**src/rtl/nv_blkbox_sink_misr_if.sv**
```systemverilog
// Valid/ready beat channel into the blackbox sink MISR.
interface nv_blkbox_sink_misr_if #(parameter int DW = 32);
    logic          snk_valid;
    logic          snk_ready;
    logic [DW-1:0] snk_data;

    modport master (output snk_valid, output snk_data, input  snk_ready);
    modport slave  (input  snk_valid, input  snk_data, output snk_ready);
endinterface

```
**src/rtl/nv_blkbox_sink_misr.sv**
```systemverilog
// Observation sink: compresses accepted beats into a 32-bit MISR, counts beats
// and keeps sticky nonzero/overflow flags; freeze holds state and backpressures.
module nv_blkbox_sink_misr #(
    parameter int DW = 32,
    parameter int CW = 16
) (
    input  logic                        nvdla_core_clk,
    input  logic                        nvdla_core_rstn,
    nv_blkbox_sink_misr_if.slave        snk,
    input  logic                        clr,
    input  logic                        freeze,
    output logic [31:0]                 sig_out,
    output logic [CW-1:0]               beat_cnt,
    output logic                        nonzero_seen,
    output logic                        cnt_ovf,
    output logic [1:0]                  state_o
);
    typedef enum logic [1:0] {IDLE = 2'b00, ACTIVE = 2'b01, FROZEN = 2'b10} state_e;

    localparam logic [31:0]   POLY    = 32'h04C11DB7;
    localparam logic [CW-1:0] CNT_MAX = {CW{1'b1}};

    state_e        state_q, state_d;
    logic [31:0]   sig_q, sig_d;
    logic [CW-1:0] cnt_q, cnt_d;
    logic          nz_q, nz_d;
    logic          ovf_q, ovf_d;
    logic          ready_q;

    logic [DW-1:0] data_w;
    logic [31:0]   data_ext;
    logic          accept;

    assign data_w   = snk.snk_data;
    assign data_ext = 32'(data_w);
    // clr wins over an offered beat, so it gates acceptance here.
    assign accept   = snk.snk_valid & ready_q & ~clr;

    always_comb begin
        state_d = state_q;
        sig_d   = sig_q;
        cnt_d   = cnt_q;
        nz_d    = nz_q;
        ovf_d   = ovf_q;
        if (clr) begin
            state_d = IDLE;
            sig_d   = 32'hFFFFFFFF;
            cnt_d   = '0;
            nz_d    = 1'b0;
            ovf_d   = 1'b0;
        end else begin
            if (accept) begin
                sig_d = {sig_q[30:0], 1'b0} ^ (sig_q[31] ? POLY : 32'h0) ^ data_ext;
                nz_d  = nz_q | (data_ext != 32'h0);
                if (cnt_q == CNT_MAX) ovf_d = 1'b1;
                else                  cnt_d = cnt_q + 1'b1;
            end
            case (state_q)
                IDLE:    if (freeze) state_d = FROZEN;
                         else if (accept) state_d = ACTIVE;
                ACTIVE:  if (freeze) state_d = FROZEN;
                FROZEN:  if (!freeze) state_d = (cnt_q != '0) ? ACTIVE : IDLE;
                default: state_d = IDLE;
            endcase
        end
    end

    always_ff @(posedge nvdla_core_clk or negedge nvdla_core_rstn) begin
        if (!nvdla_core_rstn) begin
            state_q <= IDLE;
            sig_q   <= 32'hFFFFFFFF;
            cnt_q   <= '0;
            nz_q    <= 1'b0;
            ovf_q   <= 1'b0;
            ready_q <= 1'b1;
        end else begin
            state_q <= state_d;
            sig_q   <= sig_d;
            cnt_q   <= cnt_d;
            nz_q    <= nz_d;
            ovf_q   <= ovf_d;
            // Ready tracks the upcoming state so backpressure lines up with FROZEN.
            ready_q <= (state_d != FROZEN);
        end
    end

    assign snk.snk_ready = ready_q;
    assign sig_out       = sig_q;
    assign beat_cnt      = cnt_q;
    assign nonzero_seen  = nz_q;
    assign cnt_ovf       = ovf_q;
    assign state_o       = state_q;
endmodule

```
**src/flat_wrapper.sv**
```systemverilog
// flat-port wrapper written by rule: the top's interface ports become plain ports
module nv_blkbox_sink_misr_flat 
#(
    parameter int DW = 32,
    parameter int CW = 16
)
  (nvdla_core_clk, nvdla_core_rstn, clr, freeze, sig_out, beat_cnt, nonzero_seen, cnt_ovf, state_o, snk_snk_valid, snk_snk_data, snk_snk_ready);
  nv_blkbox_sink_misr_if #(.DW(DW)) snk_i ();
  input  logic nvdla_core_clk;
  input  logic nvdla_core_rstn;
  input  logic clr;
  input  logic freeze;
  output logic [31:0] sig_out;
  output logic [CW-1:0] beat_cnt;
  output logic nonzero_seen;
  output logic cnt_ovf;
  output logic [1:0] state_o;
  input wire logic [$bits(snk_i.snk_valid)-1:0] snk_snk_valid;
  input wire logic [$bits(snk_i.snk_data)-1:0] snk_snk_data;
  output wire logic [$bits(snk_i.snk_ready)-1:0] snk_snk_ready;
  assign snk_i.snk_valid = snk_snk_valid;
  assign snk_i.snk_data = snk_snk_data;
  assign snk_snk_ready = snk_i.snk_ready;
  nv_blkbox_sink_misr #(.DW(DW), .CW(CW)) u_core (.nvdla_core_clk(nvdla_core_clk), .nvdla_core_rstn(nvdla_core_rstn), .snk(snk_i), .clr(clr), .freeze(freeze), .sig_out(sig_out), .beat_cnt(beat_cnt), .nonzero_seen(nonzero_seen), .cnt_ovf(cnt_ovf), .state_o(state_o));
endmodule
```
**config.mk**
```make
export PLATFORM = asap7
export DESIGN_NAME = nv_blkbox_sink_misr_flat
export DESIGN_NICKNAME = d
export VERILOG_FILES = /design/src/rtl/nv_blkbox_sink_misr_if.sv /design/src/rtl/nv_blkbox_sink_misr.sv /design/src/flat_wrapper.sv
export SDC_FILE = /design/constraint.sdc
export NUM_CORES = 1
export LEC_CHECK = 0
export BUFFER_PORTS_ARGS = -buffer_cell BUFx2_ASAP7_75t_R
export CORE_ASPECT_RATIO = 0.9
export CORE_MARGIN = 1.5
export CORE_UTILIZATION = 55
export CORNER = BC
export CTS_CLUSTER_SIZE = 10
export DETAILED_ROUTE_END_ITERATION = 10
export HOLD_SLACK_MARGIN = 15.0
export PLACE_DENSITY_LB_ADDON = 0.3
export SLEW_MARGIN = 15
export SYNTH_ARGS = -nofsm -noshare
export SYNTH_HDL_FRONTEND = slang
export SYNTH_SLANG_ARGS = --single-unit
```
**constraint.sdc**
```tcl
# times in ps, capacitances in fF
create_clock -name nvdla_core_clk -period 265 [get_ports nvdla_core_clk]
set_clock_uncertainty 5 [all_clocks]
set_input_delay 26.5 -clock nvdla_core_clk [delete_from_list [all_inputs] [get_ports nvdla_core_clk]]
set_output_delay 26.5 -clock nvdla_core_clk [all_outputs]
set_load 5 [all_outputs]
```
== Word level (Yosys, flattened, before mapping) ==
Index checks and enable logic that the tools add are counted.

* Output and inout port bits: 53
* Input bits: 37
* Register bits after elaboration: 53
* Word-level logic and storage cells: 43

* Reduce and logical (&&, ||, !) cells: 7
* Bitwise logic cells: 6
* Mux-type cells: 18
* Equality and inequality tests: 5
* Add/subtract/negate cells: 1

{| class="wikitable"
|+ Operators with widths
! cell !! number
|-
| 32-bit 2-to-1 mux || 2
|-
| 32-bit bitwise XOR || 2
|-
| 16-bit 2-to-1 mux || 3
|-
| 32-bit nonzero test || 1
|-
| 27-bit 2-to-1 mux || 1
|-
| 16-bit by 1-bit adder with 16-bit output, second input constant || 1
|-
| 16-bit equality test, second input constant || 1
|-
| 16-bit nonzero test || 1
|-
| 2-bit 2-to-1 mux || 5
|-
| 1-bit 2-to-1 mux || 6
|-
| 2-bit case mux with 3 select lines || 1
|-
| 2-bit != test, second input constant || 2
|-
| 2-bit AND reduction || 2
|-
| 2-bit nonzero test || 2
|-
| 1-bit bitwise AND || 2
|-
| 2-bit by 1-bit equality test with 1-bit output, second input constant || 1
|-
| 2-bit equality test, second input constant || 1
|-
| 2-bit logical NOT || 1
|-
| 1-bit NOT || 1
|-
| 1-bit OR || 1
|}

== Longest topological paths before layout ==
Gate-level depths: netlist of the first run.

* Word-level depth: 7
* Gate-level depth with buffers: 7
* Gate-level depth less buffers: 5

== Least setup slack after synthesis of the first run ==
OpenSTA, ideal clock, no wires.

* Kind: reg-to-reg
* Start: register u_core.cnt_q[3], in the netlist u_core.beat_cnt[3]
* End: register u_core.cnt_q[10], in the netlist u_core.beat_cnt[10]
* Required time: 245.2 ps
* Cell stages (with the launch flop): 7
* Data arrival time: 197.9 ps
* Setup slack: 47.3 ps
* Cells stage by stage: DFFASRHQNx1 OR5x1 OR4x1 BUFx6f AND4x2 NAND3x1 AND3x2

* Word-level cells in the longest chain between the ends: 4

{| class="wikitable"
|+ RTL lines
! item !! RTL line !! text
|-
| start: declaration || nv_blkbox_sink_misr.sv:25 || <nowiki>logic [CW-1:0] cnt_q, cnt_d;</nowiki>
|-
| start signal: assignment || nv_blkbox_sink_misr.sv:79 || <nowiki>cnt_q <= cnt_d;</nowiki>
|-
| 16-bit by 1-bit adder with 16-bit output || nv_blkbox_sink_misr.sv:56 || <nowiki>else cnt_d = cnt_q + 1'b1;</nowiki>
|-
| 16-bit 2-to-1 mux || nv_blkbox_sink_misr.sv:55 || <nowiki>if (cnt_q == CNT_MAX) ovf_d = 1'b1;</nowiki>
|-
| 16-bit 2-to-1 mux || nv_blkbox_sink_misr.sv:52 || <nowiki>if (accept) begin</nowiki>
|-
| 16-bit 2-to-1 mux || nv_blkbox_sink_misr.sv:45 || <nowiki>if (clr) begin</nowiki>
|}

Several ways; a longest one is shown, not always the timed one. The select of a mux whose other input is x is not followed.
A chain may end at the register's enable or synchronous reset.

== Worst setup path in the final report of the first run ==
* Start: register u_core.cnt_q[1], in the netlist u_core.beat_cnt[1]
* End: register u_core.cnt_q[13], in the netlist u_core.beat_cnt[13]

Same word-level chain as after synthesis.

==> impl_metrics.yaml, run 1 <==
critical_path:
  worst_path_dominant_cell_family: "simple AND/OR/NAND/NOR gates"
  timing.critical_path.cells: "OR5x1 > OR4x1 > NAND3x2 > OR3x1 > AND3x1"
  critical-path-max-stage-delay_ps: 57
  cp-start-kind: "flop"
  crit-reg2reg-launch: "u_core.beat_cnt[1]"
  crit_arrival_ps: 270
  rrSetupSlack_ps: 20
  worst-r2r-cell-count: 5
  end_of_the_worst_register_to_register_path: "u_core.beat_cnt[13]"
  timing.critical_path.slowest_stage_cell: "DFFASRHQNx1"
  critical_path_class: "reg -> reg"
  critPathMaxFanout: 9
  worst-path-buf-inv: 0
  crit_path_end_kind: "flop"
  critPathRequiredTime_ps: 289
global_routing:
  grt.overflow.total: 0
  first_global_vias: 3337
  grt_busiest_layer: "M2"
  grt.total_usage_pct: 8.51
  gr-usage-m4_pct: 3.07
  grt_use_m2_pct: 20.4
  grt_max_degree: 54
  groute.layer.m3.usage_pct: 15.5
  grt_pass1_wl_um: 1660
routing:
  drcViolationCount: 0
  drt_iter0_markers: 71
  drt_wl_total_um: 1080
  avgRoutedWirePerCell_um: 1.94
  m4_length_um: 137
  drt-m2-wl_um: 408
  m3RoutedLength_um: 476
  dr_total_vias: 3686
  antenna_violating_nets_post_route: 0
  drt_pre_antenna_iters: 4
  via_per_inst: 6.64
clocking:
  cts_tree: "built"
  clock_latency_ps: 44
  cts_buf_count: 5
  cts_resized: 0
  clock_root_cell: "BUFx2"
  clock_sink_count: 53
  postCtsSetupRepairBufs: 0
  cts.path.max_buffers: 2
  clk_pin_slew_ps: 33
  cts_hold_repair.buffers: 7
  ctsHtreeMaxLevel: 2
synth:
  flop_and_latch_count_out_of_synthesis: 53
  asyncSetResetFlopFracSynth_pct: 100
  synth_top_cells_by_area: "DFFASRHQNx1, XNOR2x2, AND2x2"
  yosys_most_used_dff: "DFFASRHQNx1"
  syn_inst: 344
  synth.avg_cell_area_um2: 0.141
  post_synth_top_area_share_pct: 41.6
  netlist.top_cell.by_area: "DFFASRHQNx1"
  ys_top_cells_by_count: "AND2x2, INVx1, DFFASRHQNx1, XNOR2x2, OR3x1"
  ys_types: 29
  synth_seq_area_share_pct: 41.6
  yosys_warnings: 1
  synth.cell_area_um2: 48.3
sta:
  setup_tns_ps: 0
  unrepaired_setup_endpoints_after_global_routing: "no"
  timing.final.ws_setup_ps: 19.8
  period_share_pct: 92.5
  headroom_to_the_max_slew_limit_pct: 59.5
  final.hold.worst_slack_ps: 15.4
  timing.final.crit_period_ps: 245
  timing.final.max_slew_violations: 0
  hold_viol_final: 0
  fmax_mhz: 4080
  setup_viol: 0
  tightestPinTransition_ps: 129
die:
  die_x_um: 12.9
  rows: 32
  core_area_um2: 84.9
  design.die.area_um2: 153
  floorplan.initialDensity_pct: 56.9
  top_level_ports: 90
  die-height_um: 11.9
hold_path:
  min-delay-path-class: "in -> async"
power_and_ir_drop:
  static-leakage-power_nw: 36.1
  pwr_per_cell_area_nw_per_um2: 11300
  design_power_total_mw: 0.673
  ir_worst_vdd_v: 0.00400
run:
  drv_cap: 0
final_layout:
  final.fill_count: 433
  antenna-diode-count: 0
  post_synthesis_to_final_layout_area_growth_pct: 23.3
  layout-drive-gt1-share_pct: 46.8
  finalCoreUtilization_pct: 70.2
  count_of_nets_after_finishing: 528
status:
  result_of_the_run: "finished clean"
place:
  place_ws_ps: 27.2
  globalplace.congestion: 0.538
  hpwlAfterDp_um: 806
  placement.io_buffers: 89
report_power, final:
part / internal, mW / switching, mW / total (mW) / leakage, nW
Combinational: 0.141 / 0.123 / 0.265 / 29.5
Clock: 0.0477 / 0.0928 / 0.141 / 0.413
Sequential: 0.253 / 0.0145 / 0.268 / 6.21
worst max-delay path by stage:
stage                                  start             endpoint  slack [ps]  depth (start not counted)
after floorplan           u_core.beat_cnt[3]  u_core.beat_cnt[10]          47                          6
after global routing      u_core.beat_cnt[1]  u_core.beat_cnt[13]          15                          5
after CTS                 u_core.beat_cnt[1]  u_core.beat_cnt[13]          21                          5
after detailed placement  u_core.beat_cnt[1]  u_core.beat_cnt[13]          27                          5
final                     u_core.beat_cnt[1]  u_core.beat_cnt[13]          20                          5
after global placement    u_core.beat_cnt[1]  u_core.beat_cnt[10]          32                          5
routing by layer:
layer | part of all wire (%) | vias up
M1 | - | 1335
M2 | 38 | 1978
M3 | 44 | 315
M4 | 13 | 56
M5 | 5.0 | 2
M6 | 0 | 0
M7 | 0 | -
per-stage QoR:
stage,area (um^2),cells
floorplan,50.6,396
global placement,58.5,541
detailed placement,58.5,541
CTS,59.6,555
global route,59.6,555
finish,59.6,555
flip-flops by register name, indices dropped and copies added, names as in the netlist:
signal	cells
u_core.state_o	2
u_core.nonzero_seen	1
u_core.snk.snk_ready	1
u_core.beat_cnt	16
u_core.sig_out	32
u_core.cnt_ovf	1
final cells by class:
class / count / area [um^2] / share of cell area, %
inverter: 55 / 2.41 / 4.04
tie: 53 / 2.32 / 3.89
sequential: 53 / 20.1 / 33.7
multi-input combinational: 218 / 24.4 / 40.9
clock buffer: 7 / 0.612 / 1.03
tap: 64 / 1.87 / 3.13
timing repair buffer: 105 / 7.90 / 13.3
logic make-up after synthesis:
group,count (synthesis),share of synthesized area [%]
AO/OA/AOI/OAI,15,3.74
AND/OR/NAND/NOR,151,29.5
buffers and inverters,72,7.84
other,1,0.0905
flip-flops,53,41.6
XOR/XNOR,52,17.3
worst register-to-register path, stage delays in order (launching register included):
cell,delay [ps]
DFFASRHQNx1,57
OR5x1,45
OR4x1,54
NAND3x2,35
OR3x1,19
AND3x1,18
cells in the final DEF, fill, tap and decap left out, types with 8 or more instances in the layout:
cell type	instances
XOR2x2	13
DFFASRHQNx1	53
AND2x2	55
TIEHIx1	53
XNOR2x2	39
OR3x1	34
OR4x1	8
AND3x1	24
INVx1	55
BUFx2	102
No activity file was read; power rests on OpenSTA's default activity.
==> run 2: changes to the inputs <==
--- a/config.mk
+++ b/config.mk
@@ -8,7 +8,7 @@
 export BUFFER_PORTS_ARGS = -buffer_cell BUFx2_ASAP7_75t_R
 export CORE_ASPECT_RATIO = 0.9
 export CORE_MARGIN = 1.5
-export CORE_UTILIZATION = 55
+export CORE_UTILIZATION = 50
 export CORNER = BC
 export CTS_CLUSTER_SIZE = 10
 export DETAILED_ROUTE_END_ITERATION = 10
==> constraint.sdc (replaced) <==
# times in ps, capacitances in fF
create_clock -name nvdla_core_clk -period 220 [get_ports nvdla_core_clk]
set_clock_uncertainty 5 [all_clocks]
set_input_delay 33 -clock nvdla_core_clk [delete_from_list [all_inputs] [get_ports nvdla_core_clk]]
set_output_delay 33 -clock nvdla_core_clk [all_outputs]
set_load 5 [all_outputs]
==> impl_metrics.yaml, run 2 (same netlist as run 1, synthesis figures left out) <==
final_layout:
  final_area_um2: 61.8
  post_layout_nonfiller_instances: 583
  layout.cells.most_common: "BUFx2"
  post_synthesis_to_final_layout_area_growth_pct: 27.8
  layout-drive-gt1-share_pct: 49.3
  count_of_nets_after_finishing: 551
  largest_register_ffs: 32
  most-common-layout-cells: "BUFx2, INVx1, AND2x2, DFFASRHQNx1, TIEHIx1"
  antenna-diode-count: 0
status:
  result_of_the_run: "finished clean"
hold_path:
  min-delay-path-class: "in -> async"
sta:
  setup_viol: 0
  unrepaired_setup_endpoints_after_global_routing: "no"
  headroom_to_the_max_slew_limit_pct: 75.7
  setup_tns_ps: 0
  timing.final.ws_setup_ps: 6.81
  timing.final.max_slew_violations: 0
  period_share_pct: 96.9
  tightestPinTransition_ps: 77.7
  hold_viol_final: 0
  fmax_mhz: 4690
  timing.final.crit_period_ps: 213
clocking:
  cts_buf_count: 5
  clock_sink_count: 53
  clk_pin_slew_ps: 34
  ctsHtreeMaxLevel: 2
  clock_root_cell: "BUFx2"
  cts_tree: "built"
  clock_latency_ps: 43
  cts.path.max_buffers: 2
routing:
  drt_wl_total_um: 1110
  avgRoutedWirePerCell_um: 1.90
  dr_total_vias: 3717
  drcViolationCount: 0
  drt_pre_antenna_iters: 4
  antenna_violating_nets_post_route: 0
  drt_iter0_markers: 38
  via_per_inst: 6.38
power_and_ir_drop:
  ir_worst_vdd_v: 0.00631
  static-leakage-power_nw: 39.3
  switching_share_pct: 35.2
  power.net_switching_mw: 0.285
  pwr_per_cell_area_nw_per_um2: 13100
  power.sequential.fraction_pct: 39.6
  cellInternalPower_mw: 0.525
  power.share.combinational_pct: 40.2
  power_frac_clock_pct: 20.1
critical_path:
  critical-path-max-stage-delay_ps: 52
  cp-start-kind: "flop"
  critPathMaxFanout: 6
  timing.critical_path.cells: "OR5x1 > OR4x1 > BUFx6f > AND3x1 > XNOR2x2 > AND2x2"
  timing.critical_path.slowest_stage_cell: "DFFASRHQNx1"
  critical_path_class: "reg -> reg"
  crit-reg2reg-launch: "u_core.beat_cnt[10]"
  critPathRequiredTime_ps: 248
  crit_path_end_kind: "flop"
  crit_arrival_ps: 241
  startpoint: "u_core.beat_cnt[10]"
global_routing:
  grt.overflow.total: 0
  grt_max_degree: 36
  grt_pass1_wl_um: 1740
  grt.total_usage_pct: 8.08
  first_global_vias: 3542
run:
  drv_cap: 0
die:
  rows: 34
  die_x_um: 13.4
  floorplan.initialDensity_pct: 51.0
  die-height_um: 12.3
  core_area_um2: 94.7
  design.die.area_um2: 165
  top_level_ports: 90
place:
  globalplace.congestion: 0.524
  hpwlAfterDp_um: 841
  place_ws_ps: 6.09
  placed_cells: 562
  placement.io_buffers: 89
  placedInstanceArea_um2: 60.0
[run 2: cell count changes in the layout (fill, tap and decap cells not counted), sizes merged]
cell and change:
BUF +23, INV +1
[run 2: worst paths after layout]
| kind | slack (ps) | end | depth (start not counted) |
|---|---|---|---|
| setup / recovery | 7 | u_core.beat_cnt[4] | 6 |
| hold / removal | 21 | u_core.state_o[1] | 4 |
| setup reg to reg | 7 | u_core.beat_cnt[4] | 6 |
| hold reg to reg | 46 | u_core.cnt_ovf | 2 |
| max in group asynchronous | 153 | u_core.sig_out[27] | 4 |
| min in group nvdla_core_clk | 22 | u_core.beat_cnt[15] | 4 |
[run 2: power by group through the flow]
stage	Sequential [mW]	Clock [mW]	Combinational [mW]
3_3_place_gp	0.330	0	0.317
6_report	0.321	0.163	0.326
4_1_cts	0.322	0.163	0.324
3_5_place_dp	0.330	0	0.320
2_1_floorplan	0.329	0	0.246
5_1_grt	0.322	0.171	0.339
[run 2: per-stage QoR]
step,util [%],power [mW],hold slack (ps)
2_1_floorplan,-,0.576,2.21
3_3_place_gp,63.4,0.647,33.3
3_5_place_dp,63.4,0.650,33.1
4_1_cts,64.6,0.809,20.4
5_1_grt,65.2,0.832,19.2
6_report,65.2,0.809,20.6
[run 2: repair_timing]
action | in CTS | in global routing
hold endpoints to repair | 15 | 0
resized for setup | 0 | 1
setup buffers | 0 | 5
hold buffers | 8 | 0
setup endpoints to repair | 0 | 5
[run 2: cell type report]
class,count,area (um^2)
fillers,513,32.9
multi-input cells,218,24.4
clock buffers,7,0.510
tie cells,53,2.32
well taps,68,1.98
flip-flops and latches,53,20.1
inverters,55,2.41
clock inverters,1,0.0875
repair buffers,128,9.96
[run 2: worst max-delay path: cells and delay by family, from the launching register on]
family                 cells  cell delay (ps)
AND/OR/NAND/NOR            4              104
buffers and inverters      1               19
flip-flops                 1               52
XOR/XNOR                   1               22
[run 2: per-layer routing]
| layer | up-vias | routed length [um] | track usage, % |
|---|---|---|---|
| M1 | 1382 | - | - |
| M2 | 1990 | 409 | 18.3 |
| M3 | 290 | 526 | 16.3 |
| M4 | 55 | 121 | 2.56 |
| M5 | 0 | 48 | 2.18 |
| M6 | 0 | 0 | 0 |
| M7 | - | 0 | 0 |
==> run 3: changes to the inputs <==
--- a/config.mk
+++ b/config.mk
@@ -8,7 +8,7 @@
 export BUFFER_PORTS_ARGS = -buffer_cell BUFx2_ASAP7_75t_R
 export CORE_ASPECT_RATIO = 0.9
 export CORE_MARGIN = 1.5
-export CORE_UTILIZATION = 50
+export CORE_UTILIZATION = 40
 export CORNER = BC
 export CTS_CLUSTER_SIZE = 10
 export DETAILED_ROUTE_END_ITERATION = 10
==> impl_metrics.yaml, run 3 (same netlist as run 1, synthesis figures left out) <==
final_layout:
  count_of_nets_after_finishing: 543
  largest_register_ffs: 32
  antenna-diode-count: 0
  most-common-layout-cells: "BUFx2, AND2x2, INVx1, DFFASRHQNx1, TIEHIx1"
  layout-drive-gt1-share_pct: 48.7
  post_synthesis_to_final_layout_area_growth_pct: 27.2
  layout.cells.most_common: "BUFx2"
critical_path:
  timing.critical_path.cells: "OR5x1 > OR4x1 > BUFx3 > AND3x1 > XNOR2x2 > AND2x2"
  worst-r2r-cell-count: 6
  critical-path-max-stage-delay_ps: 48
  timing.critical_path.slowest_stage_cell: "DFFASRHQNx1"
  critPathMaxFanout: 8
  crit_arrival_ps: 238
  cp-start-kind: "flop"
  critPathRequiredTime_ps: 245
  crit_path_end_kind: "flop"
  rrSetupSlack_ps: 7
  end_of_the_worst_register_to_register_path: "u_core.beat_cnt[4]"
  critical_path_class: "reg -> reg"
  worst_path_dominant_cell_family: "simple AND/OR/NAND/NOR gates"
  worst-path-buf-inv: 1
  crit-reg2reg-launch: "u_core.beat_cnt[10]"
global_routing:
  first_global_vias: 3492
  grt.total_usage_pct: 6.88
  grt_max_degree: 33
  grt_pass1_wl_um: 1750
  grt.overflow.total: 0
hold_path:
  worst_hold_startpoint: "snk_snk_valid"
  min-delay-path-class: "in -> reg"
  hold_path_end: "u_core.sig_out[3]"
  min_path_cells: 3
sta:
  period_share_pct: 96.8
  unrepaired_setup_endpoints_after_global_routing: "no"
  tightestPinTransition_ps: 74.3
  timing.final.max_slew_violations: 0
  hold_viol_final: 0
  setup_viol: 0
  headroom_to_the_max_slew_limit_pct: 76.8
  setup_tns_ps: 0
  timing.final.ws_setup_ps: 7.05
  final.hold.worst_slack_ps: 19.1
  timing.final.crit_period_ps: 213
  fmax_mhz: 4700
clocking:
  cts.path.max_buffers: 2
  clock_sink_count: 53
  cts_buf_count: 5
  clock_root_cell: "BUFx4"
  ctsHtreeMaxLevel: 2
  cts_tree: "built"
  clk_pin_slew_ps: 21
  clock_latency_ps: 44
routing:
  drcViolationCount: 0
  drt_pre_antenna_iters: 2
  antenna_violating_nets_post_route: 0
  drt_wl_total_um: 1110
  m3RoutedLength_um: 501
  via_per_inst: 6.16
  drt_iter0_markers: 91
  dr_total_vias: 3593
  m4_length_um: 112
  drt-m2-wl_um: 443
  avgRoutedWirePerCell_um: 1.91
place:
  globalplace.congestion: 0.543
  place_ws_ps: 11.9
  placement.io_buffers: 89
  hpwlAfterDp_um: 859
power_and_ir_drop:
  pwr_per_cell_area_nw_per_um2: 13700
  static-leakage-power_nw: 38.2
  ir_worst_vdd_v: 0.00350
status:
  result_of_the_run: "finished clean"
die:
  design.die.area_um2: 196
  floorplan.initialDensity_pct: 40.8
  die-height_um: 13.4
  top_level_ports: 90
  die_x_um: 14.6
  rows: 38
  core_area_um2: 119
run:
  drv_cap: 0
-- run 3: layout make-up --
type | count | area [um^2]
multi-input combinational | 218 | 24.4
tap | 76 | 2.22
clock buffer | 7 | 0.758
inverter | 55 | 2.42
timing repair buffer | 120 | 9.20
sequential | 53 | 20.1
fill | 617 | 57.1
tie | 53 | 2.32
clock inverter | 1 | 0.0729
-- run 3: metal layers --
layer / vias to the layer above / track usage (%) / share of wire, %
M7: - / 0 / 0
M3: 234 / 13.2 / 45
M6: 0 / 0 / 0
M2: 1947 / 16.2 / 40
M4: 46 / 2.12 / 10
M5: 0 / 2.15 / 4.8
M1: 1366 / - / -
-- run 3: how the worst max path moves through the flow --
| stage | start | to | slack (ps) | cells after the start |
|---|---|---|---|---|
| floorplan | u_core.beat_cnt[3] | u_core.beat_cnt[10] | 2 | 6 |
| global placement | u_core.beat_cnt[10] | u_core.beat_cnt[14] | 16 | 6 |
| detailed placement | u_core.beat_cnt[10] | u_core.beat_cnt[14] | 12 | 6 |
| CTS | u_core.beat_cnt[10] | u_core.beat_cnt[4] | 9 | 6 |
| global route | u_core.beat_cnt[10] | u_core.beat_cnt[4] | 4 | 6 |
| finish | u_core.beat_cnt[10] | u_core.beat_cnt[4] | 7 | 6 |
-- run 3: stage by stage --
step | std cells | power [mW] | utilization [%] | instance area (um^2)
after global placement | 567 | 0.649 | 50.7 | 60.1
after detailed placement | 567 | 0.650 | 50.7 | 60.1
final | 583 | 0.843 | 51.9 | 61.5
after CTS | 583 | 0.847 | 51.9 | 61.5
after global routing | 583 | 0.871 | 51.9 | 61.5
after floorplan | 396 | 0.576 | - | 50.6
-- run 3: repair_timing --
item | CTS | global route
setup buffers | 0 | 0
setup endpoints to repair | 1 | 0
hold endpoints to repair | 58 | 0
gates resized for setup | 1 | 0
hold buffers | 8 | 0
-- run 3: power breakdown --
group | internal (mW) | total [mW] | switching, mW
Combinational | 0.173 | 0.322 | 0.149
Clock | 0.0837 | 0.199 | 0.115
Sequential | 0.305 | 0.322 | 0.0169
Total | 0.561 | 0.843 | 0.281
-- run 3: worst register-to-register path, delay by kind of cell, from the launching register on --
family / cells / stage delay (ps)
XOR/XNOR: 1 / 22
flip-flops: 1 / 48
AND/OR/NAND/NOR: 4 / 103
buffers and inverters: 1 / 21
